File: src/rtl/watch_time_cntr.sv
// BCD hh:mm:ss watch counter with STOP/RUN/SET control.
// The 1 Hz wave and all buttons are asynchronous inputs, synchronized to clk.
module watch_time_cntr #(
  parameter int unsigned HOURS_PER_DAY = 24
) (
  input  logic       clk,
  input  logic       reset,
  input  logic       i_clk_1Hz,
  input  logic       i_start_stop,
  input  logic       i_set,
  input  logic [1:0] i_sel,
  input  logic       i_inc,
  output logic [3:0] o_sec_ones,
  output logic [2:0] o_sec_tens,
  output logic [3:0] o_min_ones,
  output logic [2:0] o_min_tens,
  output logic [3:0] o_hr_ones,
  output logic [1:0] o_hr_tens,
  output logic [1:0] o_state,
  output logic       o_day_pulse
);

  localparam logic [1:0] HR_MAX_TENS = 2'((HOURS_PER_DAY - 1) / 10);
  localparam logic [3:0] HR_MAX_ONES = 4'((HOURS_PER_DAY - 1) % 10);

  typedef enum logic [1:0] {
    ST_STOP = 2'd0,
    ST_RUN  = 2'd1,
    ST_SET  = 2'd2
  } state_t;

  state_t     r_state;
  logic [3:0] r_sync1;      // {inc, set, start_stop, clk_1Hz}
  logic [3:0] r_sync2;
  logic [1:0] r_sel_s1;
  logic [1:0] r_sel_s2;
  logic [2:0] r_prev;       // {inc, start_stop, clk_1Hz}
  logic [1:0] r_arm_cnt;
  logic       r_tick;
  logic       r_ss_pulse;
  logic       r_inc_pulse;

  logic [3:0] r_sec_ones;
  logic [2:0] r_sec_tens;
  logic [3:0] r_min_ones;
  logic [2:0] r_min_tens;
  logic [3:0] r_hr_ones;
  logic [1:0] r_hr_tens;
  logic       r_day_pulse;

  logic       w_armed;
  logic       w_set_s;
  logic [2:0] w_rise;
  logic       w_run_tick;
  logic       w_set_inc;
  logic       w_sec_max;
  logic       w_min_max;
  logic       w_hr_max;
  logic [3:0] w_sec_ones_nxt;
  logic [2:0] w_sec_tens_nxt;
  logic [3:0] w_min_ones_nxt;
  logic [2:0] w_min_tens_nxt;
  logic [3:0] w_hr_ones_nxt;
  logic [1:0] w_hr_tens_nxt;

  // Edge detection stays disarmed until the synchronizer and previous-value
  // flops hold real input samples, so a level already high at reset release
  // never looks like a rising edge.
  assign w_armed = (r_arm_cnt == 2'd3);
  assign w_set_s = r_sync2[2];
  assign w_rise  = {r_sync2[3], r_sync2[1], r_sync2[0]} & ~r_prev & {3{w_armed}};

  always_ff @(posedge clk or negedge reset) begin
    if (!reset) begin
      r_sync1     <= '0;
      r_sync2     <= '0;
      r_sel_s1    <= '0;
      r_sel_s2    <= '0;
      r_prev      <= '0;
      r_arm_cnt   <= '0;
      r_tick      <= 1'b0;
      r_ss_pulse  <= 1'b0;
      r_inc_pulse <= 1'b0;
    end else begin
      r_sync1     <= {i_inc, i_set, i_start_stop, i_clk_1Hz};
      r_sync2     <= r_sync1;
      r_sel_s1    <= i_sel;
      r_sel_s2    <= r_sel_s1;
      r_prev      <= {r_sync2[3], r_sync2[1], r_sync2[0]};
      if (!w_armed) r_arm_cnt <= r_arm_cnt + 2'd1;
      r_tick      <= w_rise[0];
      r_ss_pulse  <= w_rise[1];
      r_inc_pulse <= w_rise[2];
    end
  end

  always_ff @(posedge clk or negedge reset) begin
    if (!reset) begin
      r_state <= ST_STOP;
    end else if (w_set_s) begin
      r_state <= ST_SET;
    end else begin
      case (r_state)
        ST_STOP: if (r_ss_pulse) r_state <= ST_RUN;
        ST_RUN:  if (r_ss_pulse) r_state <= ST_STOP;
        default: r_state <= ST_STOP;
      endcase
    end
  end

  assign w_sec_max = (r_sec_tens == 3'd5) && (r_sec_ones == 4'd9);
  assign w_min_max = (r_min_tens == 3'd5) && (r_min_ones == 4'd9);
  assign w_hr_max  = (r_hr_tens == HR_MAX_TENS) && (r_hr_ones == HR_MAX_ONES);

  assign w_sec_ones_nxt = (r_sec_ones == 4'd9) ? 4'd0 : r_sec_ones + 4'd1;
  assign w_sec_tens_nxt = (r_sec_ones != 4'd9) ? r_sec_tens :
                          (r_sec_tens == 3'd5) ? 3'd0 : r_sec_tens + 3'd1;
  assign w_min_ones_nxt = (r_min_ones == 4'd9) ? 4'd0 : r_min_ones + 4'd1;
  assign w_min_tens_nxt = (r_min_ones != 4'd9) ? r_min_tens :
                          (r_min_tens == 3'd5) ? 3'd0 : r_min_tens + 3'd1;
  assign w_hr_ones_nxt  = (w_hr_max || r_hr_ones == 4'd9) ? 4'd0 : r_hr_ones + 4'd1;
  assign w_hr_tens_nxt  = w_hr_max ? 2'd0 :
                          (r_hr_ones == 4'd9) ? r_hr_tens + 2'd1 : r_hr_tens;

  // Ticks only count while the state register already reads RUN; nothing is queued.
  assign w_run_tick = r_tick && (r_state == ST_RUN);
  assign w_set_inc  = r_inc_pulse && (r_state == ST_SET);

  always_ff @(posedge clk or negedge reset) begin
    if (!reset) begin
      r_sec_ones  <= '0;
      r_sec_tens  <= '0;
      r_min_ones  <= '0;
      r_min_tens  <= '0;
      r_hr_ones   <= '0;
      r_hr_tens   <= '0;
      r_day_pulse <= 1'b0;
    end else begin
      r_day_pulse <= 1'b0;
      if (w_run_tick) begin
        r_sec_ones <= w_sec_ones_nxt;
        r_sec_tens <= w_sec_tens_nxt;
        if (w_sec_max) begin
          r_min_ones <= w_min_ones_nxt;
          r_min_tens <= w_min_tens_nxt;
          if (w_min_max) begin
            r_hr_ones <= w_hr_ones_nxt;
            r_hr_tens <= w_hr_tens_nxt;
            if (w_hr_max) r_day_pulse <= 1'b1;
          end
        end
      end else if (w_set_inc) begin
        case (r_sel_s2)
          2'd0: begin
            r_sec_ones <= '0;
            r_sec_tens <= '0;
          end
          2'd1: begin
            r_min_ones <= w_min_ones_nxt;
            r_min_tens <= w_min_tens_nxt;
          end
          2'd2: begin
            r_hr_ones <= w_hr_ones_nxt;
            r_hr_tens <= w_hr_tens_nxt;
          end
          default: ;
        endcase
      end
    end
  end

  assign o_sec_ones  = r_sec_ones;
  assign o_sec_tens  = r_sec_tens;
  assign o_min_ones  = r_min_ones;
  assign o_min_tens  = r_min_tens;
  assign o_hr_ones   = r_hr_ones;
  assign o_hr_tens   = r_hr_tens;
  assign o_state     = r_state;
  assign o_day_pulse = r_day_pulse;

endmodule

File: config.mk
export PLATFORM = asap7
export DESIGN_NAME = watch_time_cntr
export DESIGN_NICKNAME = d
export VERILOG_FILES = /design/src/rtl/watch_time_cntr.sv
export SDC_FILE = /design/constraint.sdc
export NUM_CORES = 1
export LEC_CHECK = 0
export BUFFER_PORTS_ARGS = -buffer_cell BUFx2_ASAP7_75t_R
export CORE_MARGIN = 1.5
export CORE_UTILIZATION = 30
export CORNER = BC
export CTS_CLUSTER_SIZE = 25
export DETAILED_ROUTE_END_ITERATION = 10
export PLACE_DENSITY_LB_ADDON = 0.15
export SLEW_MARGIN = 0
export SYNTH_ARGS = -nofsm -noshare
export SYNTH_HDL_FRONTEND = slang
export SYNTH_SLANG_ARGS = --single-unit
File: constraint.sdc
# times in ps, capacitances in fF
create_clock -name clk -period 270 [get_ports clk]
set_clock_uncertainty 10 [all_clocks]
set_input_delay 67.5 -clock clk [delete_from_list [all_inputs] [get_ports clk]]
set_output_delay 67.5 -clock clk [all_outputs]
set_load 5 [all_outputs]
File: asap7_excerpts/config.mk
# Some lines of asap7/config.mk
# The design's config.mk overrides what is set with ?=.
export DONT_USE_CELLS          = *x1p*_ASAP7* *xp*_ASAP7*
export DONT_USE_CELLS          += SDF* ICG*
export MIN_ROUTING_LAYER       ?= M2
export MIN_CLK_ROUTING_LAYER   ?= M4
export MAX_ROUTING_LAYER       ?= M7
File: asap7_excerpts/tech.lef
# Some lines of asap7/lef/asap7_tech_1x_201209.lef
LAYER M1
  TYPE ROUTING ;
  DIRECTION VERTICAL ;
  PITCH 0.036 ;
  WIDTH 0.018 ;
END M1
LAYER M2
  TYPE ROUTING ;
  DIRECTION HORIZONTAL ;
  WIDTH 0.018 ;
  PITCH 0.045 0.036 ;
END M2
LAYER M3
  TYPE ROUTING ;
  DIRECTION VERTICAL ;
  PITCH 0.036 ;
  WIDTH 0.018 ;
END M3
LAYER M4
  TYPE ROUTING ;
  DIRECTION HORIZONTAL ;
  PITCH 0.048 ;
  WIDTH 0.024 ;
END M4
LAYER M5
  TYPE ROUTING ;
  DIRECTION VERTICAL ;
  PITCH 0.048 ;
  WIDTH 0.024 ;
END M5
LAYER M6
  TYPE ROUTING ;
  DIRECTION HORIZONTAL ;
  PITCH 0.064 ;
  WIDTH 0.032 ;
END M6
LAYER M7
  TYPE ROUTING ;
  DIRECTION VERTICAL ;
  PITCH 0.064 ;
  WIDTH 0.032 ;
  TYPE ROUTING ;
  DIRECTION VERTICAL ;
END M7
# Some lines of asap7/lef/asap7sc7p5t_28_R_1x_220121a.lef
SITE asap7sc7p5t
  CLASS CORE ;
  SIZE 0.054 BY 0.270 ;
END asap7sc7p5t
File: asap7_excerpts/setRC.tcl
# Some lines of asap7/setRC.tcl
# Resistance in kohm and capacitance in fF, per um of wire. Final timing uses extracted values instead.
set_layer_rc -layer M2 -resistance 4.62311E-02 -capacitance 1.84542E-01
set_layer_rc -layer M3 -resistance 3.63251E-02 -capacitance 1.53955E-01
set_layer_rc -layer M4 -resistance 2.03083E-02 -capacitance 1.89434E-01
set_layer_rc -layer M5 -resistance 1.93005E-02 -capacitance 1.71593E-01
set_layer_rc -layer M6 -resistance 1.18619E-02 -capacitance 1.76146E-01
set_layer_rc -layer M7 -resistance 1.25311E-02 -capacitance 1.47030E-01
set_wire_rc -signal -resistance 3.23151E-02 -capacitance 1.73323E-01
set_wire_rc -clock -resistance 5.13971E-02 -capacitance 1.44549E-01
File: asap7_excerpts/cells.lib
/* An excerpt, not the whole library; the values are those that the flow read. Cells: for some kinds
   of gate, the type with the most instances after synthesis (run 1). It also covers part of the
   worst setup path after synthesis (run 1). Some of that path's arcs have their delay table, in
   full. Of an arc's conditions, only those that set its delay on the path are kept. Units and
   nominal conditions, the same in each file, are given once. Everything else is left out. */
/* asap7/lib/NLDM/asap7sc7p5t_AO_RVT_FF_nldm_211120.lib.gz */
library (asap7sc7p5t_AO_RVT_FF_nldm_211120) {
  delay_model : table_lookup;
  capacitive_load_unit (1,ff);
  leakage_power_unit : "1pW";
  time_unit : "1ps";
  voltage_unit : "1V";
  nom_temperature : 0;
  nom_voltage : 0.77;
  operating_conditions (PVT_0P77V_0C) {
    process : 1;
    temperature : 0;
    voltage : 0.77;
  }
  lu_table_template (delay_template_7x7_x1) {
    variable_1 : input_net_transition;
    variable_2 : total_output_net_capacitance;
  }
  cell (AO21x1_ASAP7_75t_R) {
    area : 0.08748;
    leakage_power () {
      value : 82.0151;
    }
    pin (Y) {
      direction : output;
      function : "(A1 * A2) + (B)";
    }
    pin (A1) {
      direction : input;
      capacitance : 0.620008;
    }
    pin (A2) {
      direction : input;
      capacitance : 0.634173;
    }
    pin (B) {
      direction : input;
      capacitance : 0.634463;
    }
  }
  cell (AOI22x1_ASAP7_75t_R) {
    area : 0.1458;
    pin (Y) {
      direction : output;
      function : "(!A1 * !B1) + (!A1 * !B2) + (!A2 * !B1) + (!A2 * !B2)";
      timing () {
        related_pin : "A1";
        timing_sense : negative_unate;
        timing_type : combinational;
        when : "(A2 * !B1 * B2)";
        cell_rise (delay_template_7x7_x1) {
          index_1 ("5, 10, 20, 40, 80, 160, 320");
          index_2 ("0.72, 1.44, 2.88, 5.76, 11.52, 23.04, 46.08");
          values ( \
            "8.9362, 10.8335, 14.4998, 21.8148, 36.3995, 65.5489, 123.84", \
            "10.4653, 12.3534, 16.0783, 23.3847, 37.9256, 67.0788, 125.331", \
            "13.2401, 15.4422, 19.155, 26.5343, 41.1224, 70.1051, 128.306", \
            "17.2569, 20.0183, 24.8198, 33.1039, 47.7775, 76.7941, 134.913", \
            "22.781, 26.391, 32.4865, 43.3369, 60.4482, 89.5906, 147.263", \
            "31.0054, 35.4368, 43.4653, 57.3503, 79.4644, 115.2, 174.116", \
            "43.5991, 49.511, 59.6274, 77.1541, 106.175, 152.011, 224.572" \
          );
        }
      }
    }
    pin (A1) {
      direction : input;
      capacitance : 1.19891;
    }
    pin (A2) {
      direction : input;
      capacitance : 1.33496;
    }
    pin (B1) {
      direction : input;
      capacitance : 1.10319;
    }
    pin (B2) {
      direction : input;
      capacitance : 1.24856;
    }
  }
}
/* asap7/lib/NLDM/asap7sc7p5t_INVBUF_RVT_FF_nldm_220122.lib.gz */
library (asap7sc7p5t_INVBUF_RVT_FF_nldm_211120) {
  lu_table_template (delay_template_7x7_x1) {
    variable_1 : input_net_transition;
    variable_2 : total_output_net_capacitance;
  }
  cell (BUFx6f_ASAP7_75t_R) {
    area : 0.1458;
    pin (Y) {
      direction : output;
      function : "A";
      timing () {
        related_pin : "A";
        timing_sense : positive_unate;
        timing_type : combinational;
        cell_fall (delay_template_7x7_x1) {
          index_1 ("5, 10, 20, 40, 80, 160, 320");
          index_2 ("2.88, 5.76, 11.52, 23.04, 46.08, 92.16, 184.32");
          values ( \
            "11.6621, 13.293, 16.0337, 20.8956, 30.1405, 48.369, 84.7359", \
            "13.3651, 14.9841, 17.745, 22.5971, 31.841, 50.0699, 86.4332", \
            "16.4406, 18.0847, 20.795, 25.6444, 34.9128, 53.1437, 89.5148", \
            "20.8547, 22.59, 25.426, 30.38, 39.6808, 57.9089, 94.2168", \
            "27.0463, 28.9333, 31.9833, 37.1106, 46.4456, 64.7215, 101.006", \
            "35.7222, 37.8226, 41.1084, 46.4533, 55.8543, 74.0139, 110.301", \
            "48.2373, 50.5824, 54.2681, 60.1279, 69.7688, 87.9994, 124.265" \
          );
        }
      }
    }
    pin (A) {
      direction : input;
      capacitance : 1.33316;
    }
  }
  cell (INVx1_ASAP7_75t_R) {
    area : 0.04374;
    leakage_power () {
      value : 32.6162;
    }
    pin (Y) {
      direction : output;
      function : "!A";
    }
    pin (A) {
      direction : input;
      capacitance : 0.683716;
    }
  }
  cell (INVx4_ASAP7_75t_R) {
    area : 0.08748;
    pin (Y) {
      direction : output;
      function : "!A";
      timing () {
        related_pin : "A";
        timing_sense : negative_unate;
        timing_type : combinational;
        cell_fall (delay_template_7x7_x1) {
          index_1 ("5, 10, 20, 40, 80, 160, 320");
          index_2 ("2.88, 5.76, 11.52, 23.04, 46.08, 92.16, 184.32");
          values ( \
            "4.56909, 6.31053, 9.6692, 16.4272, 29.8841, 56.7932, 110.66", \
            "5.67323, 7.83062, 11.2904, 18.0819, 31.5197, 58.4424, 112.362", \
            "7.1301, 9.94438, 14.2799, 21.2275, 34.5798, 61.6014, 115.509", \
            "8.92144, 12.7233, 18.5092, 27.2137, 41.056, 68.0348, 121.801", \
            "11.0377, 16.0549, 23.7121, 35.4565, 53.0595, 80.7491, 134.192", \
            "13.2269, 19.9638, 30.1492, 45.7458, 69.2429, 104.854, 160.627", \
            "14.8096, 23.8453, 37.647, 58.6585, 90.0325, 136.844, 208.009" \
          );
        }
      }
    }
    pin (A) {
      direction : input;
      capacitance : 2.5933;
    }
  }
}
/* asap7/lib/NLDM/asap7sc7p5t_SEQ_RVT_FF_nldm_220123.lib */
library (asap7sc7p5t_SEQ_RVT_FF_nldm_220123) {
  cell (DFFASRHQNx1_ASAP7_75t_R) {
    area : 0.37908;
    leakage_power () {
      value : 190.671;
    }
    pin (QN) {
      direction : output;
      function : "IQN";
    }
    pin (CLK) {
      direction : input;
      capacitance : 0.503152;
    }
    pin (D) {
      direction : input;
      capacitance : 0.623429;
    }
    pin (RESETN) {
      direction : input;
      capacitance : 0.802909;
    }
    pin (SETN) {
      direction : input;
      capacitance : 1.16446;
    }
    ff (IQN,IQNN) {
      clear : "!SETN";
      clocked_on : "CLK";
      next_state : "!D";
      preset : "!RESETN";
    }
  }
}
* Use of the excerpt's cells after synthesis (run 1) *
cells by type
  cell              number  total area (um^2)
  DFFASRHQNx1       43      16.300
  INVx1             33      1.443
  AO21x1            15      1.312
  INVx4             2       0.175
  AOI22x1           1       0.146
  BUFx6f            1       0.146
  other types (28)  81      8.398
  all cells         176     27.921

* Cell delays on the worst setup path before layout (run 1) *
No wires, ideal clock.

start of the path
  path kind = reg2reg
  launch clock arrival = 0.0 ps

arc by arc
  cell         timing arc  edges         input transition (ps)  load capacitance (fF)  cell delay (ps)  output arrival (ps)
  DFFASRHQNx1  CLK to QN   rise to rise  0.0                    4.41                   49.9             49.9
  INVx4        A to Y      rise to fall  36.2                   7.48                   13.8             63.8
  OR4x1        C to Y      fall to fall  17.3                   1.33                   29.6             93.4
  BUFx6f       A to Y      fall to fall  13.6                   6.20                   16.3             109.7
  OR3x1        B to Y      fall to fall  8.8                    1.87                   23.8             133.5
  AOI22x1      A1 to Y     fall to rise  14.1                   9.04                   33.0             166.5
  AND5x1       E to Y      rise to rise  59.3                   0.64                   33.1             199.6
  AO21x2       A2 to Y     rise to rise  12.5                   0.62                   15.8             215.3

at the end point
  arrival time = 215.3 ps
  data required time = 245.3 ps
  path slack = 30.0 ps

==> results of run 1 <==
==> cells in the final DEF, fill, tap and decap left out, types with 2 or more instances in the layout <==
cell,count
NOR2x1,9
OAI21x1,4
NAND2x1,3
OA21x2,4
AND2x2,5
AND4x1,3
OA211x2,2
INVx1,33
DFFASRHQNx1,43
BUFx2,35
AO21x1,15
OR4x1,4
TIEHIx1,43
INVx2,3
INVx4,3
OR3x1,4
OR3x2,5
OR5x1,3
AND3x1,10
XNOR2x2,4
AOI21x1,4
==> kinds of logic after synthesis <==
family                    share of synthesized area (%)
xor gates and xnor gates                           2.87
other                                             0.157
and+or+nand+nor                                    17.2
DFF                                                58.4
buffers and inverters                              7.78
AOI/OAI and AO/OA                                  13.6
==> where the power goes <==
group | switching (W) | internal [W]
sequential | 0.0000258 | 0.000198
clock | 0.0000893 | 0.0000342
combinational | 0.0000753 | 0.0000477
total | 0.000191 | 0.000280
==> routing by layer <==
metal | GRT usage [%] | wire length [um] | up-vias | part of all wire [%]
M7 | 0 | 0 | - | 0
M1 | - | - | 683 | -
M3 | 7.32 | 236 | 57 | 51
M5 | 1.19 | 13 | 0 | 2.8
M4 | 1.65 | 31 | 19 | 6.7
M6 | 0 | 0 | 0 | 0
M2 | 7.40 | 182 | 967 | 39
==> flip-flops by register name, indices dropped and copies added, names as in the netlist, 2 cells and up <==
signal      count
o_min_ones      4
o_min_tens      3
r_arm_cnt       2
o_hr_tens       2
r_sel_s1        2
o_state         2
r_sync1         4
r_sel_s2        2
o_sec_ones      4
r_sync2         4
r_prev          3
o_hr_ones       4
o_sec_tens      3
==> through the flow <==
| step | total power [W] | setup WS (ps) |
|---|---|---|
| 5_1_grt | 0.000488 | 20.4 |
| 3_5_place_dp | 0.000353 | 34.0 |
| 4_1_cts | 0.000475 | 27.2 |
| 6_report | 0.000470 | 27.1 |
| 3_3_place_gp | 0.000354 | 35.2 |
| 2_1_floorplan | 0.000319 | 30.0 |
==> cell type report <==
cell class              count  area (um2)
fillers                   479        56.3
flip-flops and latches     43        16.3
multi-input cells          90        9.40
repair buffers             31        2.27
well taps                  70        2.04
tie cells                  43        1.88
inverters                  38        1.79
clock inverters             3       0.481
clock buffers               5       0.365
==> worst max-delay path, stage by stage, from the launching register on <==
cell         delay [ps]
DFFASRHQNx1          57
INVx2                 8
OR3x2                37
OR3x1                29
AOI22x1              35
AND5x1               34
AO21x2               16
==> worst max path at each step <==
stage | endpoint | depth (start not counted) | slack, ps
6_report | o_hr_tens[0]$_DFFE_PN0P_ | 6 | 27
3_3_place_gp | o_min_tens[0]$_DFFE_PN0P_ | 7 | 35
3_5_place_dp | o_hr_tens[0]$_DFFE_PN0P_ | 6 | 34
4_1_cts | o_hr_tens[0]$_DFFE_PN0P_ | 6 | 27
5_1_grt | o_hr_tens[0]$_DFFE_PN0P_ | 6 | 20
2_1_floorplan | o_hr_tens[0]$_DFFE_PN0P_ | 7 | 30
==> reports/qor.yml, run 1 <==
layout:
  fin_util_pct: 38.0
  syn_to_final_growth_pct: 23.7
  stdcell_count: 323
  n_antenna_cell: 0
  fin_nets: 260
  fin_area_um2: 34.5
  drive_gt1_share_pct: 27.3
critical_path:
  ff2ff_path_depth: 6
  arrival_ps: 262
  critPathKind: "reg -> reg"
  r2r_start: "o_state[1]$_DFFE_PN0P_"
  cp_max_fo: 11
  startpoint_type: "flop"
  crit_path_end_kind: "flop"
  crit_start: "o_state[1]$_DFFE_PN0P_"
  worst_ep_required_time_ps: 289
  reg2reg_slack_ps: 27
  r2r_end: "o_hr_tens[0]$_DFFE_PN0P_"
synth:
  synthTopCellsByCount: "DFFASRHQNx1, INVx1, AO21x1, AND3x1, NOR2x1"
  yosysMostFrequentCell: "DFFASRHQNx1"
  synthArstFlopShare_pct: 100
  synth_cell_type_count: 34
  synth.avg_cell_area_um2: 0.159
  synth-seq-area-share_pct: 58.4
  synth-seq-cells: 43
  netlist_area_um2: 27.9
  synth_top_area_cell: "DFFASRHQNx1"
  ys_warn_count: 1
  synthCells: 176
  synth_top_area_share_pct: 58.4
  synth_area_leaders: "DFFASRHQNx1, INVx1, AO21x1, AND3x1, NOR2x1"
  ys.flop_type: "DFFASRHQNx1"
clock_tree:
  cts_buffers: 5
  ctsHoldBuffers: 0
  cts_max_level: 2
  clock_sinks: 43
  cts_setup_buffers: 0
  cts_buffer_depth: 2
  cts_resized: 0
  cts_tree: "built"
  clk_latency_ps: 42
  root_buffer: "BUFx2"
  clkTransAtPathRegs_ps: 33
hold_path:
  min_to: "r_sel_s1[0]$_DFF_PN0_"
  min-delay-start: "i_sel[0]"
  holdPathStages: 1
  min-delay-path-class: "in -> reg"
place:
  portBuffers: 30
  post-dp-hpwl_um: 344
  placed_cell_area_um2: 33.7
  post-place-cells: 315
  gp_congestion: 0.494
sta:
  setup_tns_ps: 0
  rsz0062_at_grt: "no"
  setup_viol: 0
  fmax_ghz: 4.12
  layout_min_cycle_time_ps: 243
  hold_viol: 0
  post-route-period-util_pct: 90.0
  drv_slew: 0
  slew_headroom_pct: 56.3
  max_slew.worst_pin.slew_ps: 140
  whs_ps: 11.2
floorplan:
  die_h_um: 12.6
  start_util_pct: 30.7
  die_x_um: 12.6
  coreArea_um2: 90.8
  die_area_um2: 160
  fp-row-count: 35
  io-pin-count: 31
outcome:
  status: "finished clean"
power:
  p_leak_nw: 14.9
  p_per_area_mw_per_mm2: 13600
  vdd_drop_max_uv: 2830
grt:
  grt_pass1_vias: 1641
  track_usage_pct: 3.59
  grt_max_degree: 44
  grt_first_pass_wirelength_um: 766
  grt_overflow_total: 0
detailed_routing:
  via_per_inst: 5.34
  wl_per_cell_um: 1.43
  remaining_drc_errors: 0
  drt-pass1-iter-count: 3
  vias: 1726
  drtIter0Drc: 54
  drt-total-wl_um: 463
  antenna_left: 0
job:
  cap_violations: 0
Note: power is estimated with default switching activity, not from simulation.
==> run 2: changes to the inputs <==
--- a/config.mk
+++ b/config.mk
@@ -5,6 +5,7 @@
 export SDC_FILE = /design/constraint.sdc
 export NUM_CORES = 1
 export LEC_CHECK = 0
+export ABC_AREA = 1
 export BUFFER_PORTS_ARGS = -buffer_cell BUFx2_ASAP7_75t_R
 export CORE_MARGIN = 1.5
 export CORE_UTILIZATION = 30
==> run 2 against run 1 <==
  * Synthesized area rose by 17%
  * Hold slack got worse by 1.3 ps
  * Non-clock buffer count fell by 1
  * Total power rose by 8.4%
  * Routed wire length rose by 14%
  * Register-to-register slack improved by 28 ps
  * Die area rose by 13%
  * Global-route usage rose by 0.26 points
  * Count of clock-buffer cells in the layout did not move
  * Final cell count rose by 14%
==> reports/qor.yml, run 2 <==
detailed_routing:
  drt-pass1-iter-count: 3
  remaining_drc_errors: 0
  vias: 1977
  via_per_inst: 5.37
  dr_wl_m4_um: 30
  wl_per_cell_um: 1.44
  antenna_left: 0
  highest_layer: "M5"
  drtIter0Drc: 68
  drt-total-wl_um: 529
  m2_length_um: 221
  route.m3.wl_um: 255
floorplan:
  fp-row-count: 38
  die_area_um2: 181
  start_util_pct: 30.6
  coreArea_um2: 107
  io-pin-count: 31
  die_h_um: 13.4
  die_x_um: 13.4
grt:
  track_usage_pct: 3.85
  grt_pass1_vias: 1843
  grt_first_pass_wirelength_um: 896
  grt_max_degree: 44
  grt_overflow_total: 0
synth:
  synth-seq-area-share_pct: 49.9
  synth-seq-cells: 43
  yosysMostFrequentCell: "DFFASRHQNx1"
  ys.flop_type: "DFFASRHQNx1"
  synth.avg_cell_area_um2: 0.153
  ys_warn_count: 1
  netlist_area_um2: 32.7
  synthArstFlopShare_pct: 100
  synthTopCellsByCount: "DFFASRHQNx1, INVx1, NAND2x1, OAI21x1, NOR2x1"
  synth_top_area_share_pct: 49.9
  synth_area_leaders: "DFFASRHQNx1, NAND2x1, OAI21x1, INVx1, NOR2x1"
  synth_top_area_cell: "DFFASRHQNx1"
  synth_cell_type_count: 31
  synthCells: 213
layout:
  layout_common_cells: "DFFASRHQNx1, TIEHIx1, BUFx2, INVx1, NAND2x1"
  n_antenna_cell: 0
  fin_nets: 299
  syn_to_final_growth_pct: 20.8
  drive_gt1_share_pct: 26.4
sta:
  timing.final.ws_setup_ps: 39.7
  rsz0062_at_grt: "no"
  setup_tns_ps: 0
  fmax_ghz: 4.34
  slew_headroom_pct: 52.7
  drv_slew: 0
  setup_viol: 0
  post-route-period-util_pct: 85.3
  hold_viol: 0
  layout_min_cycle_time_ps: 230
  max_slew.worst_pin.slew_ps: 151
hold_path:
  min-delay-path-class: "in -> reg"
place:
  post-dp-hpwl_um: 405
  post-place-ws_ps: 60.5
  gp_congestion: 0.527
  portBuffers: 30
clock_tree:
  ctsHoldBuffers: 0
  cts_tree: "built"
  cts_max_level: 2
  clk_latency_ps: 43
  root_buffer: "BUFx2"
  cts_buffers: 5
  cts_setup_buffers: 0
  cts_buffer_depth: 2
  clock_sinks: 43
  cts_resized: 0
  clkTransAtPathRegs_ps: 33
power:
  p_leak_nw: 18.1
  p_per_area_mw_per_mm2: 12900
  vdd_drop_max_uv: 4420
critical_path:
  worst_ep_required_time_ps: 193
  cp_max_fo: 6
  critPathKind: "reg -> out"
  arrival_ps: 153
  crit_path_end_kind: "primary output"
  startpoint_type: "flop"
job:
  cap_violations: 0
outcome:
  status: "finished clean"
run 2: cell count changes in the layout (fill, tap and decap cells not counted), moves of 4 or more:
cell / change
NOR2x1: +6
NAND2x1: +23
OAI21x1: +14
AOI21x1: +4
NOR2x2: +5
OR3x2: -5
OR3x1: -4
NAND2x2: +6
INVx2: +6
NAND3x1: +6
AO21x1: -9
run 2: logic make-up after synthesis:
group	synth area share [%]
other	0.134
AO/OA/AOI/OAI	12.6
buffers and inverters	7.14
XOR/XNOR	3.52
flip-flops	49.9
AND/OR/NAND/NOR	26.7
run 2: where the power goes:
part           switching (W)  leakage [nW]  internal, W
Combinational       0.000102          12.9    0.0000580
Sequential         0.0000286          4.76     0.000198
Clock              0.0000888         0.429    0.0000340
Total               0.000219          18.1     0.000290
run 2: final timing paths:
kind                                         from  slack (ps)                        end  cells past startpoint
max                        o_state[0]$_DFFE_PN0P_          40                 o_state[0]                      2
min                                     i_clk_1Hz          10       r_sync1[0]$_DFF_PN0_                      1
max reg2reg                o_state[0]$_DFFE_PN0P_          55  o_min_tens[1]$_DFFE_PN0P_                      6
min reg2reg                 r_sel_s1[0]$_DFF_PN0_          21      r_sel_s2[0]$_DFF_PN0_                      1
max in group asynchronous                   reset         180     o_state[1]$_DFFE_PN0P_                      1
min in group asynchronous                   reset          36   o_hr_ones[1]$_DFFE_PN0P_                      1
run 2: area by class of cell:
cell class / count / area [um2]
fillers: 554 / 67.4
flip-flops and latches: 43 / 16.3
multi-input cells: 124 / 14.0
inverters: 44 / 2.25
well taps: 76 / 2.22
repair buffers: 30 / 2.19
tie cells: 43 / 1.88
clock buffers: 5 / 0.365
clock inverters: 3 / 0.277
run 2: critical path, cell delays in order, from the launching register on:
cell and delay, ps:
DFFASRHQNx1 72, INVx4 16, BUFx2 23
run 2: stage by stage:
stage / util [%] / area [um2] / hold slack (ps) / instances / total power (W)
2_1_floorplan: - / 34.5 / 20.8 / 255 / 0.000359
3_3_place_gp: 36.3 / 38.8 / 21.0 / 360 / 0.000394
3_5_place_dp: 36.3 / 38.8 / 21.2 / 360 / 0.000394
4_1_cts: 36.9 / 39.5 / 8.47 / 368 / 0.000518
5_1_grt: 36.9 / 39.5 / 4.80 / 368 / 0.000532
6_report: 36.9 / 39.5 / 9.95 / 368 / 0.000510
run 2: per-layer routing:
layer,up-vias,track usage (%)
M7,-,0
M6,0,0
M5,0,1.40
M4,22,1.71
M3,60,7.30
M2,1126,8.52
M1,769,-
==> run 3: changes to the inputs <==
--- a/config.mk
+++ b/config.mk
@@ -7,7 +7,7 @@
 export LEC_CHECK = 0
 export ABC_AREA = 1
 export BUFFER_PORTS_ARGS = -buffer_cell BUFx2_ASAP7_75t_R
-export CORE_MARGIN = 1.5
+export CORE_MARGIN = 1
 export CORE_UTILIZATION = 30
 export CORNER = BC
 export CTS_CLUSTER_SIZE = 25
==> constraint.sdc (replaced) <==
# times in ps, capacitances in fF
create_clock -name clk -period 230 [get_ports clk]
set_clock_uncertainty 10 [all_clocks]
set_input_delay 57.5 -clock clk [delete_from_list [all_inputs] [get_ports clk]]
set_output_delay 57.5 -clock clk [all_outputs]
set_load 5 [all_outputs]
==> run 3 against run 2 <==
  * Routed wire length is 2.1% lower
  * Clock power grew 36%
  * Count of clock-buffer cells in the layout is 2 higher
  * Setup slack worse by 30 ps
  * Via count fell by 1.4%
  * Critical path depth is the same
  * Sequential cell count is the same
  * Utilization increased by 0.75 points
  * Sequential power increased by 18%
  * Global-route usage rose by 0.71 points
  * Largest cell class unchanged
  * Highest routed layer unchanged
==> reports/qor.yml, run 3 (synthesis results as in run 2) <==
outcome:
  status: "finished clean"
floorplan:
  io-pin-count: 31
  die_h_um: 12.4
  coreArea_um2: 106
  fp-row-count: 38
  die_area_um2: 155
  die_x_um: 12.4
  start_util_pct: 30.7
sta:
  fmax_ghz: 4.54
  layout_min_cycle_time_ps: 220
  max_slew.worst_pin.slew_ps: 142
  setup_tns_ps: 0
  post-route-period-util_pct: 95.9
  hold_viol: 0
  drv_slew: 0
  setup_viol: 0
  slew_headroom_pct: 55.6
  rsz0062_at_grt: "no"
place:
  portBuffers: 30
  gp_congestion: 0.558
  post-dp-hpwl_um: 403
  post-place-cells: 360
hold_path:
  min-delay-path-class: "in -> reg"
  min-delay-start: "i_clk_1Hz"
critical_path:
  endpoint: "o_state[0]"
  ff2ff_path_depth: 6
  path_cells: "INVx4, BUFx2"
  r2r_start: "o_state[0]$_DFFE_PN0P_"
  crit_path_end_kind: "primary output"
  cp_slowest_cell: "DFFASRHQNx1"
  arrival_ps: 153
  startpoint_type: "flop"
  worst_ep_required_time_ps: 163
  critPathKind: "reg -> out"
  reg2reg_slack_ps: 12
  r2r_end: "o_min_tens[2]$_DFFE_PN0P_"
  cp_max_fo: 6
  slowest_delay_ps: 71
  crit_start: "o_state[0]$_DFFE_PN0P_"
detailed_routing:
  drt-total-wl_um: 518
  drtIter0Drc: 51
  remaining_drc_errors: 0
  vias: 1949
  via_per_inst: 5.21
  drt-pass1-iter-count: 3
  antenna_left: 0
  wl_per_cell_um: 1.39
job:
  cap_violations: 0
power:
  p_per_area_mw_per_mm2: 15600
  p_leak_nw: 18.5
  design_power_total_w: 0.000623
  vdd_drop_max_uv: 3990
layout:
  drive_gt1_share_pct: 27.9
  stdcell_count: 374
  fin_nets: 305
  n_antenna_cell: 0
  fin_util_pct: 37.7
  layout_common_cells: "DFFASRHQNx1, TIEHIx1, BUFx2, INVx1, NAND2x1"
  syn_to_final_growth_pct: 22.6
clock_tree:
  cts_tree: "built"
  cts_max_level: 2
  cts_buffer_depth: 2
  cts_buffers: 5
  clock_sinks: 43
  root_buffer: "BUFx2"
  clk_latency_ps: 41
  cts_resized: 0
  clkTransAtPathRegs_ps: 30
grt:
  grt_first_pass_wirelength_um: 884
  grt_max_degree: 44
  track_usage_pct: 4.56
  grt_pass1_vias: 1936
  grt_overflow_total: 0
-- run 3: cell count changes in the layout (fill, tap and decap cells not counted) --
cell	delta
BUFx8	+2
INVx5	-1
BUFx2	+6
INVx4	-1
-- run 3: critical path, delay by kind of cell (launching register included) --
family,cells,cell delay [ps]
buf+inv,2,38
flops,1,71
-- run 3: power by group --
| group | switching, W | internal (W) | total (W) |
|---|---|---|---|
| sequential | 0.0000342 | 0.000233 | 0.000267 |
| combinational | 0.000119 | 0.0000698 | 0.000189 |
| clock | 0.0000957 | 0.0000717 | 0.000167 |
| total | 0.000249 | 0.000374 | 0.000623 |
-- run 3: layout make-up --
cell class,count,area [um2]
tap,76,2.22
clock inverter,1,0.0875
timing repair buffer,36,2.62
sequential,43,16.3
clock buffer,7,0.714
inverter,44,2.25
tie,43,1.88
fill,557,66.3
multi-input combinational,124,14.0
-- run 3: metal layers --
| layer | global-route usage (%) | wire length, um | part of all wire [%] |
|---|---|---|---|
| M2 | 9.89 | 207 | 40 |
| M3 | 8.60 | 256 | 49 |
| M4 | 2.32 | 32 | 6.2 |
| M5 | 1.74 | 22 | 4.2 |
| M6 | 0 | 0 | 0 |
| M7 | 0 | 0 | 0 |
-- run 3: worst min-delay path by stage --
stage,slack [ps],depth (start not counted),end
3_5_place_dp,21,1,r_sel_s2[0]$_DFF_PN0_
4_1_cts,0.6,1,r_sync1[1]$_DFF_PN0_
2_1_floorplan,21,1,r_sel_s2[0]$_DFF_PN0_
6_report,14,2,r_sync1[0]$_DFF_PN0_
3_3_place_gp,21,1,r_sel_s2[1]$_DFF_PN0_
5_1_grt,9,2,r_sync1[3]$_DFF_PN0_
-- run 3: stage by stage --
| step | instance area, um2 | setup slack (ps) | hold slack (ps) |
|---|---|---|---|
| floorplan | 34.5 | 30.0 | 20.8 |
| global placement | 38.8 | 23.8 | 21.1 |
| detailed placement | 38.8 | 19.7 | 21.1 |
| global route | 40.1 | 2.82 | 8.97 |
| finish | 40.1 | 9.50 | 13.7 |
| CTS | 39.6 | 8.14 | 0.646 |
-- run 3: timing repair --
action,in CTS,in global routing
endpoints found under the setup margin,0,0
setup buffers,0,0
endpoints found under the hold margin,0,6
hold buffers,0,6
